[src/rtl/clz_pkg.sv]
// Shared types and defaults for the sequential leading-zero counter/normaliser.
package clz_pkg;

   typedef enum logic [1:0] {
      StIdle,
      StScan,
      StDone
   } clz_state_e;

   localparam int unsigned DEFAULT_WIDTH = 64;
   localparam int unsigned DEFAULT_CHUNK = 16;

   // Count width able to represent 0..w inclusive.
   function automatic int unsigned count_width(input int unsigned w);
      return $clog2(w) + 1;
   endfunction

endpackage

[src/rtl/clz.sv]
// Combinational leading-zero detector; valid flags a non-zero input word.
module clz #(
   parameter int unsigned W    = 16,
   parameter int unsigned CNTW = (W > 1) ? $clog2(W) : 1
) (
   input  logic [W-1:0]    data,
   output logic [CNTW-1:0] count,
   output logic            valid
);

   // Ascending scan: the highest set bit is the last to write count.
   always_comb begin
      count = '0;
      for (int i = 0; i < W; i++) begin
         if (data[i]) begin
            count = CNTW'(W - 1 - i);
         end
      end
   end

   assign valid = |data;

endmodule

[src/rtl/clz_seq_norm.sv]
// Multi-cycle leading-zero counter scanning MSB-first one chunk per cycle.
// Define CLZ_SEQ_NORM_SHIFT_EN to left-normalise out_data; otherwise it echoes the operand.
module clz_seq_norm
   import clz_pkg::*;
#(
   parameter int unsigned WIDTH  = DEFAULT_WIDTH,
   parameter int unsigned CHUNK  = DEFAULT_CHUNK,
   parameter int unsigned NCHUNK = WIDTH / CHUNK,
   parameter int unsigned CW     = count_width(WIDTH)
) (
   input  logic             clk,
   input  logic             rst,
   input  logic             in_valid,
   output logic             in_ready,
   input  logic [WIDTH-1:0] in_data,
   output logic             out_valid,
   input  logic             out_ready,
   output logic [CW-1:0]    out_count,
   output logic             out_zero,
   output logic [WIDTH-1:0] out_data
);

   localparam int unsigned IW  = (NCHUNK > 1) ? $clog2(NCHUNK) : 1;
   localparam int unsigned CCW = $clog2(CHUNK);

   clz_state_e       state_q, state_d;
   logic [IW-1:0]    idx_q, idx_d;
   logic [WIDTH-1:0] data_q, data_d;
   logic             out_valid_q, out_valid_d;
   logic [CW-1:0]    out_count_q, out_count_d;
   logic             out_zero_q, out_zero_d;
   logic [WIDTH-1:0] out_data_q, out_data_d;

   logic [WIDTH-1:0] data_aligned;
   logic [CHUNK-1:0] chunk;
   logic [CCW-1:0]   chunk_clz;
   logic             chunk_nz;
   logic [CW-1:0]    scan_count;
   logic [WIDTH-1:0] norm_data;

   // Bring the current chunk to the top so a constant part-select picks it.
   assign data_aligned = data_q << (idx_q * CHUNK);
   assign chunk        = data_aligned[WIDTH-1 -: CHUNK];
   assign scan_count   = CW'(idx_q * CHUNK) + CW'(chunk_clz);

   clz #(
      .W    (CHUNK),
      .CNTW (CCW)
   ) u_clz (
      .data  (chunk),
      .count (chunk_clz),
      .valid (chunk_nz)
   );

`ifdef CLZ_SEQ_NORM_SHIFT_EN
   assign norm_data = data_q << scan_count;
`else
   assign norm_data = data_q;
`endif

   always_comb begin
      state_d     = state_q;
      idx_d       = idx_q;
      data_d      = data_q;
      out_valid_d = out_valid_q;
      out_count_d = out_count_q;
      out_zero_d  = out_zero_q;
      out_data_d  = out_data_q;
      unique case (state_q)
         StIdle: begin
            if (in_valid) begin
               data_d  = in_data;
               idx_d   = '0;
               state_d = StScan;
            end
         end
         StScan: begin
            if (chunk_nz) begin
               out_count_d = scan_count;
               out_zero_d  = 1'b0;
               out_data_d  = norm_data;
               out_valid_d = 1'b1;
               state_d     = StDone;
            end else if (idx_q == IW'(NCHUNK - 1)) begin
               out_count_d = CW'(WIDTH);
               out_zero_d  = 1'b1;
               out_data_d  = '0;
               out_valid_d = 1'b1;
               state_d     = StDone;
            end else begin
               idx_d = idx_q + 1'b1;
            end
         end
         StDone: begin
            if (out_ready) begin
               out_valid_d = 1'b0;
               state_d     = StIdle;
            end
         end
         default: begin
            out_valid_d = 1'b0;
            state_d     = StIdle;
         end
      endcase
   end

   always_ff @(posedge clk) begin
      if (rst) begin
         state_q     <= StIdle;
         idx_q       <= '0;
         data_q      <= '0;
         out_valid_q <= 1'b0;
         out_count_q <= '0;
         out_zero_q  <= 1'b0;
         out_data_q  <= '0;
      end else begin
         state_q     <= state_d;
         idx_q       <= idx_d;
         data_q      <= data_d;
         out_valid_q <= out_valid_d;
         out_count_q <= out_count_d;
         out_zero_q  <= out_zero_d;
         out_data_q  <= out_data_d;
      end
   end

   assign in_ready  = (state_q == StIdle) && !rst;
   assign out_valid = out_valid_q;
   assign out_count = out_count_q;
   assign out_zero  = out_zero_q;
   assign out_data  = out_data_q;

endmodule

[config.mk]
export PLATFORM = asap7
export DESIGN_NAME = clz_seq_norm
export DESIGN_NICKNAME = d
export VERILOG_FILES = /design/src/rtl/clz_pkg.sv /design/src/rtl/clz.sv /design/src/rtl/clz_seq_norm.sv
export SDC_FILE = /design/constraint.sdc
export NUM_CORES = 1
export LEC_CHECK = 0
export ABC_AREA = 0
export BUFFER_PORTS_ARGS = -buffer_cell BUFx2_ASAP7_75t_R
export CAP_MARGIN = 20
export CORE_UTILIZATION = 31
export CORNER = TC
export CTS_BUF_LIST = BUFx8_ASAP7_75t_R
export DETAILED_ROUTE_END_ITERATION = 16
export GPL_ROUTABILITY_DRIVEN = 0
export PLACE_DENSITY_LB_ADDON = 0.05
export SLEW_MARGIN = 10
export SYNTH_ARGS = -nofsm -noshare
export SYNTH_HDL_FRONTEND = slang
export SYNTH_SLANG_ARGS = --single-unit
[constraint.sdc]
# times in ps, capacitances in fF
create_clock -name clk -period 690 [get_ports clk]
set_input_delay 138 -clock clk [delete_from_list [all_inputs] [get_ports clk]]
set_output_delay 138 -clock clk [all_outputs]
set_load 1 [all_outputs]
==> summary.md <==
| Metric | Value |
|---|---|
| Most common cell in the netlist | DFFHQNx1 |
| DRC viols | 0 |
| Max stage delay cell, worst path | DFFHQNx2 |
| Setup Fix Bufs, Post-CTS | 0 |
| Port Buf Inserts | 141 |
| Clock Tree Buf Depth | 2 |
| DRT antenna net count | 0 |
| Worst endpoint data arrival time | 601 ps |
| IR drop worst, VDD | 1.36 mV |
| CTS tree | done |
| N_diodes | 0 |
| Largest net degree at the start of global routing | 84 |
| Share of the synthesized area in the top cell type | 0.421 |
| Crit-path max cell delay | about 100 ps |
| Synthesized area | 97.0 sq um |
| Synth Register Bits | 140 |
| Initial DRC count | 163 |
| Reg2Reg Depth | 9 |
| DIE WIDTH | 19.7 microns |
| Area delta synth->final | 15.3% |
| Largest fanout on the critical path | 44 |
| Slew Viols, Final | 0 |
| First-pass GRT wire length | 3.64 mm |
| Post-synth top area cell | DFFHQNx1 |
| WL per Instance | 2.36 microns |
| Total track usage | 0.0758 |
| Starting Density | 0.313 |
| CP Launch Type | register |
| Pre-Repair DR Iteration Count | 4 |
| H-tree levels | 4 |
| Sequential share of the synthesized area | 0.421 |
| Cell mode on critical path | OR4x1 |
| CP bufs+invs | 2 |
| Vias in the first global route | 6,710 |
| Fmax achieved | 1.80 GHz |
| Synth top cells by count | 140 x DFFHQNx1, 130 x NAND2x1, 115 x INVx1, 101 x OA211x2, 70 x OR3x1 |
| Rows | between 60 and 70 |
| Clock Skews | ~5.6 ps |
| CP Class | reg -> reg |
| Routed via count | 7,041 |
| Maxcap violations | 0 |
| Share of cells above drive strength 1 | 0.367 |
| Final Cycle Share | 0.807 |
| Setup Viol. Count Final | 0 |
| Max-slew headroom | 0.310 |
| CP Data Required Time | 735 ps |
| Unrepaired setup endpoints after global routing | false |
| Die height | 19.7 microns |
| Pwr dens | 5110 mW/mm^2 |
| Place WS | 150 ps |
| Distinct cells, synth | 24 |
| CTS buffer count | 17 |
| Hpwl dp | 1.73 mm |
| Post-route setup slack | 133 ps |
| Vias/cell | approximately 7 |
| Hold path cells | 2 |
| Transition time of the tightest slew-check pin | 221 ps |
| Top Ports | 142 |
| R2R setup slack | 133 ps |
| Post-Syn Area per Cell | 0.125 sq um |
| Worst hold path class | reg -> reg |
| Layout net count | about 950 |
| Yosys warning count | 1 |
| Status | finished, final reports clean |
| Core footprint | roughly 310 sq um |
| Hold_buf cts | 0 |
| Top FF cell, synth | DFFHQNx1 |
| End-of-flow core utilization | 0.361 |
| WP depth | 9 |
| Setup_tns | 0 ps |
| Area contributors post-synth | DFFHQNx1 42%, OA211x2 12%, NAND2x1 12% |
| DRT Wirelength | 2.43 mm |
| Root Buffer | BUFx8 |
| Crit path max-delay family | simple AND/OR/NAND/NOR gates |
| CP Capture Type | register |
| Synthesized Nets | 844 |
| Cells after Synth | slightly below 800 |
| LEAKAGE | between 100 and 150 nW |
| Die Area | 387 sq um |
| CTS resizes | 0 |
| Clock period minus worst slack | 557 ps |
| Clock slew at reported path FFs | roughly 19 ps |
| Worst skew pair latency | 65 ps |
| Final Hold Viols | 0 |
| GRT overflow | 0 |
| Synth async-reset ratio | 0 |
| Worst hold slack | 65.4 ps |
| Crit-path cells | BUFx10 -> NAND2x1 -> OA211x2 -> OR4x1 -> OR4x1 -> OA21x2 -> BUFx6f -> OR3x1 -> AOI21x1 |
| Clock sinks | 140 |
==> cells in the final DEF, fill, tap and decap left out, drive strengths merged, types with 13 or more instances in the layout <==
| cell type | synthesis | layout |
|---|---|---|
| OR2 | 35 | 35 |
| OR3 | 70 | 70 |
| BUF | 61 | 169 |
| OA211 | 101 | 101 |
| AOI21 | 68 | 68 |
| NOR2 | 14 | 14 |
| DFFHQN | 140 | 140 |
| OR4 | 13 | 13 |
| NAND2 | 130 | 130 |
| INV | 116 | 129 |
==> area by class of cell <==
class / count / area (sq um)
fillers: 1597 / 198
multi-input cells: 459 / 46.0
flip-flops and latches: 140 / 40.8
repair buffers: 151 / 11.5
inverters: 116 / 5.10
well taps: 130 / 3.79
clock buffers: 18 / 3.15
clock inverters: 14 / 1.39
==> where the power goes <==
part	internal, W	switching (W)
logic	0.0000462	0.0000506
clock network	0.0000974	0.000101
registers	0.000262	0.0000136
total	0.000405	0.000166
==> worst paths after layout <==
| kind | startpoint | to |
|---|---|---|
| max reg2reg | idx_q[0]$_SDFFE_PP0P_ | out_data[23]$_SDFFE_PP0P_ |
| max | idx_q[0]$_SDFFE_PP0P_ | out_data[23]$_SDFFE_PP0P_ |
| min reg2reg | out_data[46]$_SDFFE_PP0P_ | out_data[46]$_SDFFE_PP0P_ |
| min | out_data[46]$_SDFFE_PP0P_ | out_data[46]$_SDFFE_PP0P_ |
==> stage by stage <==
| step | cells | instance area [sq um] | total power (W) |
|---|---|---|---|
| after global routing | 1028 | 112 | 0.000588 |
| after global placement | 996 | 107 | 0.000380 |
| final | 1028 | 112 | 0.000571 |
| after detailed placement | 996 | 107 | 0.000381 |
| after CTS | 1028 | 112 | 0.000576 |
| after floorplan | 776 | 97.0 | 0.000360 |
==> flip-flops by register name, summed over array words and instances (netlist names) <==
register / flops
data_q: 64
out_data: 64
out_count: 7
idx_q: 2
state_q: 2
out_valid: 1
==> worst reg2reg max path, stage by stage, from the launching register on <==
cell	delay (ps)
DFFHQNx2	102
BUFx10	54
NAND2x1	23
OA211x2	40
OR4x1	48
OR4x1	49
OA21x2	89
BUFx6f	60
OR3x1	60
AOI21x1	13
==> cell families (layout without fill, tap and decap cells) <==
logic type	Yosys count	after routing	share of synthesized area
buffers and inverters	177	299	0.104
AND/OR/NAND/NOR	271	271	0.247
flip-flops	140	140	0.421
AO/OA/AOI/OAI	188	188	0.228
==> layer usage <==
metal / track usage / wire, microns / up-vias
M1: - / - / 2782
M2: 0.189 / 1140 / 3884
M3: 0.137 / 1070 / 296
M4: 0.0261 / 152 / 79
M5: 0.0202 / 75 / 0
M6: 0 / 0 / 0
M7: 0 / 0 / -
Power figures use the tool's default switching activity.
